--- config.mk ---
export PLATFORM = ihp-sg13g2
export DESIGN_NAME = data_clk_gen_flat
export DESIGN_NICKNAME = d
export VERILOG_FILES = /design/src/rtl/data_clk_gen_pkg.sv /design/src/rtl/data_clk_gen_if.sv /design/src/rtl/data_clk_gen_strobe_counter.sv /design/src/rtl/data_clk_gen.sv /design/src/flat_wrapper.sv
export SDC_FILE = /design/constraint.sdc
export NUM_CORES = 1
export LEC_CHECK = 0
export ABC_AREA = 0
export BUFFER_PORTS_ARGS = -buffer_cell sg13g2_buf_2
export CELL_PAD_IN_SITES_DETAIL_PLACEMENT = 1
export CELL_PAD_IN_SITES_GLOBAL_PLACEMENT = 1
export CORE_UTILIZATION = 49
export CTS_CLUSTER_DIAMETER = 60
export DETAILED_ROUTE_END_ITERATION = 10
export HOLD_SLACK_MARGIN = 0.12
export PLACE_DENSITY_LB_ADDON = 0.15
export SETUP_SLACK_MARGIN = 0.4
export SYNTH_ARGS = -nofsm -noshare
export SYNTH_HDL_FRONTEND = slang
export SYNTH_SLANG_ARGS = --single-unit
--- constraint.sdc ---
create_clock -name clk -period 2.4 [get_ports clk]
set_input_delay 0.12 -clock clk [delete_from_list [all_inputs] [get_ports clk]]
set_output_delay 0.12 -clock clk [all_outputs]
set_load 0.02 [all_outputs]
--- src/rtl/data_clk_gen_pkg.sv ---
// rtl/data_clk_gen_pkg.sv - shared FSM encoding and ratio constants for the data clock generator
package data_clk_gen_pkg;

  // Three-state generator FSM
  typedef enum logic [1:0] {
    ST_IDLE = 2'd0,
    ST_RUN  = 2'd1,
    ST_STOP = 2'd2
  } state_t;

  // Smallest usable period; lower requests are clamped to this and flagged
  localparam int MIN_RATIO = 2;

endpackage

--- src/rtl/data_clk_gen_if.sv ---
// rtl/data_clk_gen_if.sv - request and output bundle of the data clock generator
interface data_clk_gen_if #(
  parameter int DIV_W  = 6,
  parameter int PCNT_W = 16
);
  logic              en;
  logic [DIV_W-1:0]  div_ratio;
  logic              clk_data;
  logic              data_strobe;
  logic              active;
  logic              cfg_err;
  logic [PCNT_W-1:0] period_cnt;

  modport master (
    output en, div_ratio,
    input  clk_data, data_strobe, active, cfg_err, period_cnt
  );

  modport slave (
    input  en, div_ratio,
    output clk_data, data_strobe, active, cfg_err, period_cnt
  );
endinterface

--- src/rtl/data_clk_gen_strobe_counter.sv ---
// rtl/data_clk_gen_strobe_counter.sv - wrapping count of emitted data strobes
module strobe_counter #(
  parameter int PCNT_W = 16
) (
  input  logic              clk,
  input  logic              rst,
  input  logic              i_strobe,
  output logic [PCNT_W-1:0] o_period_cnt
);

  logic [PCNT_W-1:0] r_period_cnt;

  // Count one per registered strobe, so the new value shows the cycle after the pulse
  always_ff @(posedge clk or posedge rst) begin
    if (rst) begin
      r_period_cnt <= '0;
    end else if (i_strobe) begin
      r_period_cnt <= r_period_cnt + PCNT_W'(1);
    end
  end

  assign o_period_cnt = r_period_cnt;

endmodule

--- src/rtl/data_clk_gen.sv ---
// rtl/data_clk_gen.sv - programmable-period data clock generator with start/stop FSM
module data_clk_gen
  import data_clk_gen_pkg::*;
#(
  parameter int DIV_W  = 6,
  parameter int PCNT_W = 16
) (
  input logic         clk,
  input logic         rst,
  data_clk_gen_if.slave bus
);

  localparam logic [DIV_W-1:0] L_MIN = DIV_W'(MIN_RATIO);

  state_t           r_state;
  state_t           w_state_nxt;
  logic [DIV_W-1:0] r_cnt;
  logic [DIV_W-1:0] r_n_lat;
  logic             r_clk_data;
  logic             r_strobe;
  logic             r_active;
  logic             r_cfg_err;

  logic             w_wrap;
  logic             w_start;
  logic             w_low_req;
  logic [DIV_W-1:0] w_cnt_nxt;
  logic [DIV_W-1:0] w_n_nxt;
  logic             w_clk_nxt;

  assign w_wrap    = (r_cnt == (r_n_lat - DIV_W'(1)));
  assign w_low_req = (bus.div_ratio < L_MIN);

  // State register
  always_ff @(posedge clk or posedge rst) begin
    if (rst) begin
      r_state <= ST_IDLE;
    end else begin
      r_state <= w_state_nxt;
    end
  end

  // Next state: a dropped request lets the running period finish before idling
  always_comb begin
    w_state_nxt = r_state;
    case (r_state)
      ST_IDLE: w_state_nxt = bus.en ? ST_RUN : ST_IDLE;
      ST_RUN: begin
        if (!bus.en) begin
          w_state_nxt = w_wrap ? ST_IDLE : ST_STOP;
        end
      end
      ST_STOP: begin
        if (bus.en) begin
          w_state_nxt = ST_RUN;
        end else if (w_wrap) begin
          w_state_nxt = ST_IDLE;
        end
      end
      default: w_state_nxt = ST_IDLE;
    endcase
  end

  // Output decode: period start, ratio latch and next phase of the data clock
  always_comb begin
    w_start   = (w_state_nxt == ST_RUN) && ((r_state == ST_IDLE) || w_wrap);
    w_n_nxt   = r_n_lat;
    if (w_start) begin
      w_n_nxt = w_low_req ? L_MIN : bus.div_ratio;
    end
    w_cnt_nxt = r_cnt + DIV_W'(1);
    if ((r_state == ST_IDLE) || (w_state_nxt == ST_IDLE) || w_wrap) begin
      w_cnt_nxt = '0;
    end
    w_clk_nxt = (w_state_nxt != ST_IDLE) && (w_cnt_nxt < (w_n_nxt >> 1));
  end

  // Datapath and output registers; every output leaves straight from a flop
  always_ff @(posedge clk or posedge rst) begin
    if (rst) begin
      r_cnt      <= '0;
      r_n_lat    <= L_MIN;
      r_clk_data <= 1'b0;
      r_strobe   <= 1'b0;
      r_active   <= 1'b0;
      r_cfg_err  <= 1'b0;
    end else begin
      r_cnt      <= w_cnt_nxt;
      r_n_lat    <= w_n_nxt;
      r_clk_data <= w_clk_nxt;
      r_strobe   <= w_start;
      r_active   <= (w_state_nxt != ST_IDLE);
      r_cfg_err  <= w_start && w_low_req;
    end
  end

  strobe_counter #(
    .PCNT_W(PCNT_W)
  ) u_strobe_counter (
    .clk          (clk),
    .rst          (rst),
    .i_strobe     (r_strobe),
    .o_period_cnt (bus.period_cnt)
  );

  assign bus.clk_data    = r_clk_data;
  assign bus.data_strobe = r_strobe;
  assign bus.active      = r_active;
  assign bus.cfg_err     = r_cfg_err;

endmodule

--- src/flat_wrapper.sv ---
// flat-port wrapper written by rule: the top's interface ports become plain ports
module data_clk_gen_flat import data_clk_gen_pkg::*;
#(
  parameter int DIV_W  = 6,
  parameter int PCNT_W = 16
)
  (clk, rst, bus_en, bus_div_ratio, bus_clk_data, bus_data_strobe, bus_active, bus_cfg_err, bus_period_cnt);
  data_clk_gen_if #(.DIV_W(DIV_W), .PCNT_W(PCNT_W)) bus_i ();
  input logic clk;
  input logic rst;
  input wire logic [$bits(bus_i.en)-1:0] bus_en;
  input wire logic [$bits(bus_i.div_ratio)-1:0] bus_div_ratio;
  output wire logic [$bits(bus_i.clk_data)-1:0] bus_clk_data;
  output wire logic [$bits(bus_i.data_strobe)-1:0] bus_data_strobe;
  output wire logic [$bits(bus_i.active)-1:0] bus_active;
  output wire logic [$bits(bus_i.cfg_err)-1:0] bus_cfg_err;
  output wire logic [$bits(bus_i.period_cnt)-1:0] bus_period_cnt;
  assign bus_i.en = bus_en;
  assign bus_i.div_ratio = bus_div_ratio;
  assign bus_clk_data = bus_i.clk_data;
  assign bus_data_strobe = bus_i.data_strobe;
  assign bus_active = bus_i.active;
  assign bus_cfg_err = bus_i.cfg_err;
  assign bus_period_cnt = bus_i.period_cnt;
  data_clk_gen #(.DIV_W(DIV_W), .PCNT_W(PCNT_W)) u_core (.clk(clk), .rst(rst), .bus(bus_i));
endmodule
### Word level (Yosys, flattened, before mapping)

Cells that the tools add are included.

| storage, ports and cells | value |
|---|---|
| bits in registers | 34 |
| latch bits | 0 |
| RAM bits | 0 |
| bits in read-only memories | 0 |
| input port bits | 9 |
| logic and storage cells | 36 |
| memories | 0 |

| cells by class | value |
|---|---|
| add/subtract/negate cells | 3 |
| multipliers | 0 |
| div/mod/pow operators | 0 |
| magnitude comparators | 2 |
| equality and inequality tests | 4 |
| shift-type cells | 0 |
| multiplexer cells | 9 |
| bitwise logic cells | 0 |
| reductions and logical operators | 9 |

Operators with widths:

| kind | count |
|---|---|
| 6-bit two-way mux | 3 |
| 16-bit by 1-bit adder with 16-bit output (second input constant) | 1 |
| 2-bit two-way mux | 4 |
| 6-bit by 1-bit adder with 6-bit output (second input constant) | 1 |
| 6-bit equality test | 1 |
| 6-bit by 2-bit less-than comparator with 1-bit output (second input constant) | 1 |
| 6-bit by 5-bit less-than comparator with 1-bit output | 1 |
| 2-bit case mux with 3 select lines | 1 |
| 6-bit by 1-bit subtractor with 6-bit output (second input constant) | 1 |
| 2-bit by 1-bit equality test with 1-bit output (second input constant) | 2 |
| 2-bit logical NOT | 2 |
| 1-bit logical AND | 3 |
| 1-bit logical OR | 3 |
| 2-bit equality test (second input constant) | 1 |
| 2-bit nonzero test | 1 |
| 1-bit two-way mux | 1 |

### Logic depth before layout (Yosys ltp)

Gate-level depths: netlist (run 1).

| depth | value |
|---|---|
| depth in word-level cells | 11 |
| mapped depth | 10 |

### By module

Synthesis (run 1) repeated with hierarchy kept, for this count alone.

| unflattened totals | value |
|---|---|
| cells, all modules | 189 |
| area total of the unflattened synthesis | 3,296.7 µm² |

Modules (own cells, without submodules):

| module | times used | cells each | area each (µm²) |
|---|---|---|---|
| data_clk_gen | 1 | 128 | 2,010.3 |
| strobe_counter | 1 | 61 | 1,286.4 |

### Worst setup path before layout (run 1)

Ideal clock, no wire load.

| path | value |
|---|---|
| path type | reg-to-reg |
| start point | reg u_core.u_strobe_counter.r_period_cnt[0] (netlist: u_core.u_strobe_counter.o_period_cnt[0]) |
| end point | reg u_core.u_strobe_counter.r_period_cnt[15] (netlist: u_core.u_strobe_counter.o_period_cnt[15]) |
| library setup time | 124 ps |
| arrival | 1,477 ps |
| path slack | 799 ps |
| cell stages (with the launch flop) | 10 |
| path buffers | 0 |
| period minus slack after synthesis | 1,601 ps |
| path through | dfrbpq_1 -> and4_1 -> and3_1 -> nand3_1 -> nor2_1 -> nand3_1 -> nor2_1 -> and2_1 -> nand4_1 -> xnor2_1 |

| between the ends | value |
|---|---|
| word-level cells in the longest chain between the ends | 1 |

RTL lines:

| element | line | source |
|---|---|---|
| start, declared | data_clk_gen_strobe_counter.sv:11 | `logic [PCNT_W-1:0] r_period_cnt;` |
| start signal, assigned | data_clk_gen_strobe_counter.sv:18 | `r_period_cnt <= r_period_cnt + PCNT_W'(1);` |
| 16-bit by 1-bit adder with 16-bit output | data_clk_gen_strobe_counter.sv:18 |  |

No other way between the ends.
A chain may end at the register's enable or synchronous reset.

### Final worst setup path (run 1)

| path | value |
|---|---|
| start point | reg u_core.r_cnt[3] |
| end point | reg u_core.r_clk_data (netlist: u_core.bus.clk_data) |

| between the ends | value |
|---|---|
| word-level cells in the longest chain between the ends | 10 |
| elaborated cells on any way between the ends | 18 |
| classes of those cells | add/sub (1); order compare (1); eq/ne (2); mux (7); reduce/logical (7) |

RTL lines:

| element | line | source |
|---|---|---|
| start, declared | data_clk_gen.sv:17 | `logic [DIV_W-1:0] r_cnt;` |
| start signal, assigned | data_clk_gen.sv:88 | `r_cnt <= w_cnt_nxt;` |
| 6-bit equality test | data_clk_gen.sv:31 | `assign w_wrap = (r_cnt == (r_n_lat - DIV_W'(1)));` |
| 2-bit two-way mux (on tied branches) | data_clk_gen.sv:56, data_clk_gen.sv:50 |  |
| 2-bit two-way mux (on tied branches) | data_clk_gen.sv:54, data_clk_gen.sv:49 |  |
| 2-bit case mux with 3 select lines | data_clk_gen.sv:46 | `case (r_state)` |
| 2-bit logical NOT | data_clk_gen.sv:72 | `if ((r_state == ST_IDLE) \|\| (w_state_nxt == ST_IDLE) \|\| w_wrap) begin` |
| 1-bit logical OR (2 in a row) | data_clk_gen.sv:72 |  |
| 6-bit two-way mux | data_clk_gen.sv:72 |  |
| 6-bit by 5-bit less-than comparator with 1-bit output | data_clk_gen.sv:75 | `w_clk_nxt = (w_state_nxt != ST_IDLE) && (w_cnt_nxt < (w_n_nxt >> 1));` |
| 1-bit logical AND * | data_clk_gen.sv:75 |  |
| net u_core.w_clk_nxt | data_clk_gen.sv:29 | `logic w_clk_nxt;` |
| end signal, assigned | data_clk_gen.sv:90 | `r_clk_data <= w_clk_nxt;` |
| end, declared | data_clk_gen.sv:19 | `logic r_clk_data;` |

The timed path passes the listed nets; every way through them passes the cells marked *.

==> flow_summary.ini, run 1 <==
[drt]
first_iter_violations = 49
first_drt_pass_iteration_count = 4
via_count = 1351
detail_route.wirelength_um = 5560
detail_route.wirelength.metal2_um = 3170
metal3_wirelength_um = 2310
drt-wirelength-per-cell_um = 24.4
post-route-drc-count = 0
metal4RoutedLength_um = 82
vias_per_cell = 5.93
postRouteAntennaNets = 0

[die]
die_h_um = 114
overall_die_width_um = 114
tap-cell-count = 0
coreArea_um2 = 5950
starting_density_of_the_core_pct = 51.9
dieArea_um2 = 13100
ios = 29
num_rows = 20

[clocking]
clock_latency_ns = 0.22
clock_tree.buffer_depth = 2
cts_inserted_buffers = 9
htree_levels = 3
cts_tree = built
cts-root-buf = buf_4
clk_transition_reported_paths_ns = 0.04
cts_num_sinks = 34

[worst_setup_path]
worst_case_register_to_register_setup_slack_ns = 0.57
timing.critical_path.slowest_stage_cell = dfrbpq_1
rr_startpoint = u_core.r_cnt[3]
required_ns = 2.50
crit_path_max_incr_delay_ns = 0.23
crit-reg2reg-capture = u_core.bus.clk_data
start_kind = register
r2r_cells = 11
worst_setup_path_end_kind = register
timing.critical_path.fanout_max = 5
worstPathCellList = xor2_1, mux2_1, a21oi_1, a221oi_1, buf_2, o21ai_1, buf_1, nand3_1, a221oi_1, nand4_1, nand4_1
crit_family = compound AO/OA/AOI/OAI gates
worstPathBufferInverterCount = 2
critical_path_depth = 11
arrival_ns = 1.93
category_of_the_critical_setup_timing_path = register to register

[sta]
finalWorstPathRequiredPeriod_ns = 1.83
fmax_mhz = 546
drv_fanout = 0
hold_viol_final = 0
slew_viol_final = 0
finalCritPeriodShare_pct = 76.4
setup_tns_ns = 0
worst_clock_skew_ns = 0.00394
timing_worst_slew_pin_value_ns = 0.227
post_route_worst_setup_slack_ns = 0.567
grt_setup_unrepaired = false
slew-limit-headroom_pct = 90.9
final-setup-viol-count = 0

[outcome]
status = finished clean

[cells_and_area]
multi_input_area_um2 = 1320
syn_to_final_growth_pct = 17.9
antennaDiodeCount = 0
drive_above_1_share_pct = 19.7
nFillCells = 391
cell_area_after_layout_um2 = 3640
layout.area.seq_um2 = 1670
layout.nets = 233

[pwr]
vdd_ir_drop_max_v = 0.00306
leakage_nw = 141
cellPowerDensity_nw_per_um2 = 443
finalPower_w = 0.00161

[min_path]
timing.hold.worst_endpoint = u_core.r_n_lat[4]
holdCritStartpoint = bus_div_ratio[4]
holdPathStages = 2
hp-class = input pin to register

[synthesis]
synth_cell_types = 28
synth_fp_nets = 179
yosys_warnings = 1
syn_avg_cell_area_um2 = 18.2
synth_sequential_area_ratio_pct = 53.9
synth_seq_cells = 34
mapped_cells = 170
netlist_area_um2 = 3090
ys_dominant_reg_cell = dfrbpq_1

[placement]
postPlaceCellArea_um2 = 3350
post_placement_setup_slack_ns = 0.341
dp_hpwl_um = 4250
gp_congestion = 0.470
place.port_buffers = 28

[grt]
initial_antenna_violation_count = 0
grt_overflow_total = 0
gr-usage-all-layers_pct = 6.46
grt_max_degree = 9
grt_pass1_wl_um = 9190
grt_pass1_vias = 1392

[job]
maxcap_violations = 0
[sequential cells by signal, indices dropped and copies added, names as in the netlist]
signal,cells
u_core.r_state,2
u_core.r_cnt,6
u_core.u_strobe_counter.o_period_cnt,16
u_core.r_n_lat,6
u_core.bus.data_strobe,1
u_core.bus.clk_data,1
u_core.bus.active,1
u_core.bus.cfg_err,1
[through the flow]
stage | hold WS (ns) | utilization, % | instances
6_report | 0.133 | 61.2 | 228
5_1_grt | 0.122 | 61.2 | 228
4_1_cts | 0.122 | 60.7 | 224
3_5_place_dp | 0.263 | 56.3 | 201
3_3_place_gp | 0.266 | 56.3 | 201
2_1_floorplan | 0.176 | - | 170
[per-layer routing]
metal / up-vias / track usage (%) / part of all wire (%)
Metal5: - / 0 / 0
Metal4: 0 / 0 / 1.5
Metal3: 20 / 9.51 / 41
Metal2: 616 / 17.3 / 57
Metal1: 715 / - / -
[what timing repair did]
action                                 CTS  global route
gates resized for setup                  0             2
setup endpoints to repair                1             1
setup buffers                            4             4
hold buffers                             4             0
pin swaps                                2             3
endpoints found under the hold margin    4             0
[synthesized netlist by cell type (2+ instances only)]
master / n / area (µm²)
inv_1: 14 / 76.2
buf_4: 2 / 29.0
a221oi_1: 3 / 43.5
nand2_1: 13 / 94.3
a21o_1: 2 / 25.4
nand2b_1: 5 / 45.4
nand3b_1: 3 / 38.1
nand3_1: 11 / 99.8
nor2b_1: 2 / 18.1
mux2_1: 2 / 36.3
mux2_2: 3 / 59.9
a21oi_1: 8 / 72.6
dfrbpq_1: 34 / 1670
nor2_1: 14 / 102
nand4_1: 6 / 65.3
nor3_1: 3 / 27.2
xnor2_1: 13 / 189
and2_1: 4 / 36.3
and4_1: 2 / 29.0
or3_1: 2 / 25.4
and3_1: 3 / 38.1
o21ai_1: 4 / 36.3
xor2_1: 12 / 174
[final cells by class]
cell class | count | share of cell area [%]
Clock buffer | 9 | 3.59
Clock inverter | 6 | 0.896
Inverter | 14 | 2.09
Multi-Input combinational cell | 120 | 36.2
Sequential cell | 34 | 45.8
Timing Repair Buffer | 45 | 11.5
[cell families after synthesis]
kind of cell | Yosys count | synth area share [%]
XOR/XNOR | 25 | 11.7
buffers and inverters | 16 | 3.41
multiplexers | 5 | 3.11
AND/OR/NAND/NOR | 72 | 21.7
AO/OA/AOI/OAI | 18 | 6.11
flip-flops | 34 | 53.9
[cells in the final DEF, fill, tap and decap left out, types with 9 or more instances in the layout]
master    netlist  layout
buf_1           0      11
buf_2           0      30
buf_4           2       9
dfrbpq_1       34      33
inv_1          14      20
nand2_1        13      13
nand3_1        11      11
nor2_1         14      14
xnor2_1        13      13
xor2_1         12      12
[how the worst max path moves through the flow]
stage / start / end
6_report: u_core.r_cnt[3] / u_core.bus.clk_data
5_1_grt: u_core.r_n_lat[1] / u_core.bus.clk_data
4_1_cts: u_core.r_n_lat[3] / u_core.bus.clk_data
3_5_place_dp: u_core.r_n_lat[1] / u_core.bus.clk_data
3_3_place_gp: u_core.r_n_lat[1] / u_core.bus.clk_data
2_1_floorplan: u_core.u_strobe_counter.o_period_cnt[0] / u_core.u_strobe_counter.o_period_cnt[15]
[worst register-to-register path, stage delays in order, from the launching register on]
cell      delay, ns
dfrbpq_1       0.23
xor2_1         0.19
mux2_1         0.19
a21oi_1        0.09
a221oi_1       0.06
buf_2          0.12
o21ai_1        0.19
buf_1          0.12
nand3_1        0.07
a221oi_1       0.23
nand4_1        0.16
nand4_1        0.06
[power breakdown]
part	internal [W]	switching [W]	total, W
Sequential	0.000913	0.0000821	0.000996
Combinational	0.000168	0.000174	0.000342
Clock	0.000145	0.000132	0.000277
No activity file was read; power rests on OpenSTA's default activity.
==> run 2, diff against run 1 <==
Settings changed: CORE_UTILIZATION 49 to 45.
Clock period 2.4 ns to 1.7 ns, I/O delays scaled along.
==> run 2 against run 1 <==
Compared with the run above:
- the flow now finishes with violations (negative setup slack)
- largest cell class unchanged
- first-iteration DRC count is 84% higher
- utilization is 4.4 points higher
- non-clock buffer count is 58 higher
==> flow_summary.ini, run 2 (synthesis results as in run 1) <==
[outcome]
status = finished, violations left
violations = negative setup slack

[sta]
hold_viol_final = 0
post_route_worst_setup_slack_ns = -0.0677
slew_viol_final = 0
fmax_mhz = 566
timing_worst_slew_pin_value_ns = 0.241
finalHoldWorstSlack_ns = 0.155
grt_setup_unrepaired = true
worst_clock_skew_ns = 0.00335
finalWorstPathRequiredPeriod_ns = 1.77
final-setup-viol-count = 1
setup_tns_ns = -0.0677
drv_fanout = 0
finalCritPeriodShare_pct = 104
slew-limit-headroom_pct = 90.4

[pwr]
cellPowerDensity_nw_per_um2 = 580
finalPower_w = 0.00249
power_frac_comb_pct = 28.2
internal_power_w = 0.00185
leakage_nw = 140
vdd_ir_drop_max_v = 0.00382
sw_frac_of_total_pct = 26.0
sequentialPowerShare_pct = 55.5
clock_power_share_pct = 16.3
power.switching_w = 0.000648

[die]
coreArea_um2 = 6550
tap-cell-count = 0
ios = 29
overall_die_width_um = 118
starting_density_of_the_core_pct = 47.1
die_h_um = 118
num_rows = 21
dieArea_um2 = 13900

[cells_and_area]
syn_to_final_growth_pct = 39.1
layout.cells.non_filler = 286
largest_register_ff_count = 16
nFillCells = 424
cell_area_after_layout_um2 = 4300
antennaDiodeCount = 0
most_frequent_cells_in_the_layout = 51 x buf_1, 40 x buf_2, 26 x dfrbpq_1
layout.cells.most_common = buf_1
drive_above_1_share_pct = 29.7
layout.nets = 291

[clocking]
clock_latency_ns = 0.22
cts_num_sinks = 34
clk_transition_reported_paths_ns = 0.04
cts-root-buf = buf_4
clock_tree.buffer_depth = 2
cts_tree = built
htree_levels = 3
cts_inserted_buffers = 9

[placement]
postPlaceCellArea_um2 = 3500
dp_hpwl_um = 4650
post_place_cells = 217
gp_congestion = 0.488
place.port_buffers = 28

[worst_setup_path]
required_ns = 1.78
category_of_the_critical_setup_timing_path = register to register
worst_setup_path_end_kind = register
arrival_ns = 1.85
start_kind = register
timing.critical_path.fanout_max = 4

[grt]
metal3_usage_pct = 9.95
grt_pass1_wl_um = 11300
grt_max_degree = 9
grt_pass1_vias = 1694
grt-busiest-layer = Metal2
gr-usage-all-layers_pct = 7.54
global_route.usage.metal4_pct = 0.205
initial_antenna_violation_count = 0
grt_overflow_total = 0
groute.layer.metal2.usage_pct = 21.6

[drt]
via_count = 1612
vias_per_cell = 5.64
drt-wirelength-per-cell_um = 25.6
first_drt_pass_iteration_count = 5
post-route-drc-count = 0
postRouteAntennaNets = 0
detail_route.wirelength_um = 7320
first_iter_violations = 90

[min_path]
hp-class = input pin to register

[job]
maxcap_violations = 0
==> run 2: cell count changes in the layout (fill, tap and decap cells not counted), moves of 3 or more <==
| cell | previous run | this run |
|---|---|---|
| buf_8 | 0 | 4 |
| inv_1 | 20 | 17 |
| dfrbpq_1 | 33 | 26 |
| buf_2 | 30 | 40 |
| buf_1 | 11 | 51 |
| dfrbpq_2 | 1 | 8 |
| nor2_2 | 0 | 6 |
| nor2_1 | 14 | 8 |
==> run 2: final cells by class <==
| cell class | count | area (µm²) | area share, % |
|---|---|---|---|
| timing repair buffer | 103 | 985 | 22.9 |
| inverter | 14 | 96.2 | 2.24 |
| clock buffer | 9 | 131 | 3.04 |
| clock inverter | 6 | 32.7 | 0.760 |
| multi-input combinational | 120 | 1370 | 32.0 |
| sequential | 34 | 1680 | 39.1 |
==> run 2: final timing paths <==
kind / startpoint / endpoint / slack [ns] / cells past startpoint
setup / recovery: u_core.r_n_lat[1] / u_core.bus.clk_data / -0.07 / 14
hold / removal: bus_div_ratio[5] / u_core.bus.cfg_err / 0.16 / 4
setup reg to reg: u_core.r_n_lat[1] / u_core.bus.clk_data / -0.07 / 14
hold reg to reg: u_core.u_strobe_counter.o_period_cnt[15] / u_core.u_strobe_counter.o_period_cnt[15] / 0.29 / 1
max in group asynchronous: rst / u_core.r_cnt[2] / 1.08 / 4
min in group asynchronous: rst / u_core.u_strobe_counter.o_period_cnt[8] / 0.19 / 2
==> run 2: per-stage QoR <==
stage,util [%],setup WS (ns)
6_report,65.6,-0.0677
5_1_grt,65.6,-0.172
4_1_cts,62.9,0.0354
3_5_place_dp,53.4,-0.0556
3_3_place_gp,53.4,0.0487
2_1_floorplan,-,0.195
==> run 2: layer usage <==
metal | wire length, µm | part of all wire (%) | vias to the layer above
Metal5 | 0 | 0 | -
Metal3 | 2710 | 37 | 21
Metal1 | - | - | 833
Metal4 | 182 | 2.5 | 0
Metal2 | 4430 | 60 | 758
==> run 2: power groups by stage <==
stage | Clock (W) | Combinational [W] | Sequential, W
floorplan | 0 | 0.000290 | 0.00144
global placement | 0 | 0.000513 | 0.00140
detailed placement | 0 | 0.000529 | 0.00141
CTS | 0.000412 | 0.000626 | 0.00138
global route | 0.000461 | 0.000768 | 0.00140
finish | 0.000406 | 0.000703 | 0.00139
==> run 2: critical path: stages (launching register included) <==
cell,delay [ns]
dfrbpq_2,0.19
nor2b_2,0.13
buf_2,0.11
a22oi_1,0.06
o21ai_1,0.13
a221oi_1,0.13
buf_2,0.15
buf_2,0.09
nand2b_2,0.13
buf_1,0.10
buf_2,0.08
nor2_2,0.06
nand2b_1,0.09
nand4_1,0.07
nand4_1,0.12
==> run 2: timing repair <==
item | in CTS | in global routing
hold buffers | 6 | 0
setup buffers | 45 | 3
pin swaps | 19 | 10
resized for setup | 14 | 27
hold endpoints to repair | 8 | 0
endpoints found under the setup margin | 17 | 26
==> run 3, diff against run 2 <==
--- a/constraint.sdc
+++ b/constraint.sdc
@@ -3,2 +3,2 @@
 set_output_delay 0.085 -clock clk [all_outputs]
-set_load 0.02 [all_outputs]
+set_load 0.005 [all_outputs]
==> run 3 against run 2 <==
Compared with the run above:
- the run still ends with negative setup slack unresolved
- clock power rose by 6.9%
- wire length rose by 11%
- worst setup slack got worse by 0.023 ns
- clock-buffer cell count rose by 1
- first-iteration DRC count rose by 13%
- sequential share of layout area fell by 1.3 points
- critical path depth fell by 3
- clock skew rose by 0.0015 ns
- critical path type unchanged
==> flow_summary.ini, run 3 (synthesis results as in run 1) <==
[placement]
post_placement_setup_slack_ns = -0.128
gp_congestion = 0.472
place.port_buffers = 28
dp_hpwl_um = 4590

[grt]
grt_pass1_vias = 1664
initial_antenna_violation_count = 0
gr-usage-all-layers_pct = 7.32
grt_max_degree = 9
grt_overflow_total = 0
grt_pass1_wl_um = 11100

[die]
overall_die_width_um = 118
starting_density_of_the_core_pct = 47.1
dieArea_um2 = 13900
die_h_um = 118
ios = 29
num_rows = 21
tap-cell-count = 0
coreArea_um2 = 6550

[clocking]
clock_tree.buffer_depth = 2
cts-root-buf = buf_4
cts_tree = built
clock_latency_ns = 0.23
clk_transition_reported_paths_ns = 0.05
cts_num_sinks = 34
cts_inserted_buffers = 9
htree_levels = 3

[worst_setup_path]
arrival_ns = 1.90
r2r_cells = 11
timing.critical_path.fanout_max = 3
category_of_the_critical_setup_timing_path = register to register
start_kind = register
worst_setup_path_end_kind = register
required_ns = 1.81

[sta]
post_route_worst_setup_slack_ns = -0.0909
finalWorstPathRequiredPeriod_ns = 1.79
timing_worst_slew_pin_value_ns = 0.267
drv_fanout = 0
slew_viol_final = 0
setup_tns_ns = -0.0909
worst_clock_skew_ns = 0.00484
fmax_mhz = 558
slew-limit-headroom_pct = 89.3
hold_viol_final = 0
grt_setup_unrepaired = true
finalCritPeriodShare_pct = 105
final-setup-viol-count = 1

[pwr]
cellPowerDensity_nw_per_um2 = 569
leakage_nw = 129
vdd_ir_drop_max_v = 0.00760

[drt]
metal3_wirelength_um = 3100
post-route-drc-count = 0
first_iter_violations = 102
vias_per_cell = 5.74
detail_route.wirelength_um = 8110
metal4RoutedLength_um = 247
drt-wirelength-per-cell_um = 27.5
postRouteAntennaNets = 0
first_drt_pass_iteration_count = 4
detail_route.wirelength.metal2_um = 4760
via_count = 1692

[cells_and_area]
layout.cells.most_common = buf_1
antennaDiodeCount = 0
syn_to_final_growth_pct = 44.2
largest_register_ff_count = 16
layout.nets = 299
drive_above_1_share_pct = 31.9
most_frequent_cells_in_the_layout = 54 x buf_1, 39 x buf_2, 24 x dfrbpq_1

[min_path]
holdPathStages = 4
hp-class = input pin to register

[outcome]
status = finished, violations left
violations = negative setup slack

[job]
maxcap_violations = 0
-- run 3: cell types whose count changed in the layout (fill, tap and decap cells not counted), sizes merged --
cell	delta
buf	+7
dlygate4sd3	+2
-- run 3: report_power, final --
| part | switching [W] | total [W] | internal [W] |
|---|---|---|---|
| logic | 0.000329 | 0.000696 | 0.000366 |
| registers | 0.000102 | 0.00140 | 0.00130 |
| clock network | 0.000222 | 0.000434 | 0.000211 |
-- run 3: path summary, 6_finish.rpt --
check	start	end	slack (ns)
setup / recovery	u_core.r_n_lat[3]	u_core.bus.clk_data	-0.09
hold / removal	bus_div_ratio[3]	u_core.r_n_lat[1]	0.23
setup reg to reg	u_core.r_n_lat[3]	u_core.bus.clk_data	-0.09
hold reg to reg	u_core.u_strobe_counter.o_period_cnt[15]	u_core.u_strobe_counter.o_period_cnt[15]	0.29
max in group asynchronous	rst	u_core.r_cnt[0]	1.13
min in group asynchronous	rst	u_core.u_strobe_counter.o_period_cnt[5]	0.24
-- run 3: repair_timing --
action | CTS | global route
hold endpoints to repair | 8 | 0
hold buffers | 8 | 0
resized for setup | 18 | 32
setup endpoints to repair | 16 | 24
pin swaps | 10 | 7
setup buffers | 28 | 29
-- run 3: area by class of cell --
| type | instances | area (µm²) |
|---|---|---|
| clock inverter | 6 | 32.7 |
| fill | 436 | 2100 |
| sequential | 34 | 1680 |
| clock buffer | 10 | 138 |
| timing repair buffer | 111 | 1120 |
| multi-input combinational | 120 | 1390 |
| inverter | 14 | 88.9 |
-- run 3: worst max-delay path, stage by stage (launching register included) --
cell	delay [ns]
dfrbpq_2	0.22
xor2_1	0.17
mux2_1	0.19
a21oi_1	0.09
a221oi_1	0.07
buf_1	0.10
o21ai_1	0.13
buf_1	0.12
mux2_1	0.18
a221oi_1	0.22
nand4_1	0.14
nand4_1	0.06
-- run 3: layer usage --
layer / vias to the layer above / share of wire, % / track usage, %
Metal2: 802 / 59 / 20.0
Metal5: - / 0 / 0
Metal1: 850 / - / -
Metal4: 0 / 3.0 / 0.137
Metal3: 40 / 38 / 10.4
-- run 3: metrics by stage --
step / area, µm² / util [%] / hold WS [ns] / power [W] / std cells
after floorplan: 3120 / - / 0.141 / 0.00169 / 170
after global placement: 3480 / 53.1 / 0.230 / 0.00186 / 214
after detailed placement: 3480 / 53.1 / 0.228 / 0.00189 / 214
after CTS: 4080 / 62.2 / 0.227 / 0.00238 / 266
after global routing: 4450 / 68.0 / 0.235 / 0.00265 / 295
final: 4450 / 68.0 / 0.233 / 0.00253 / 295
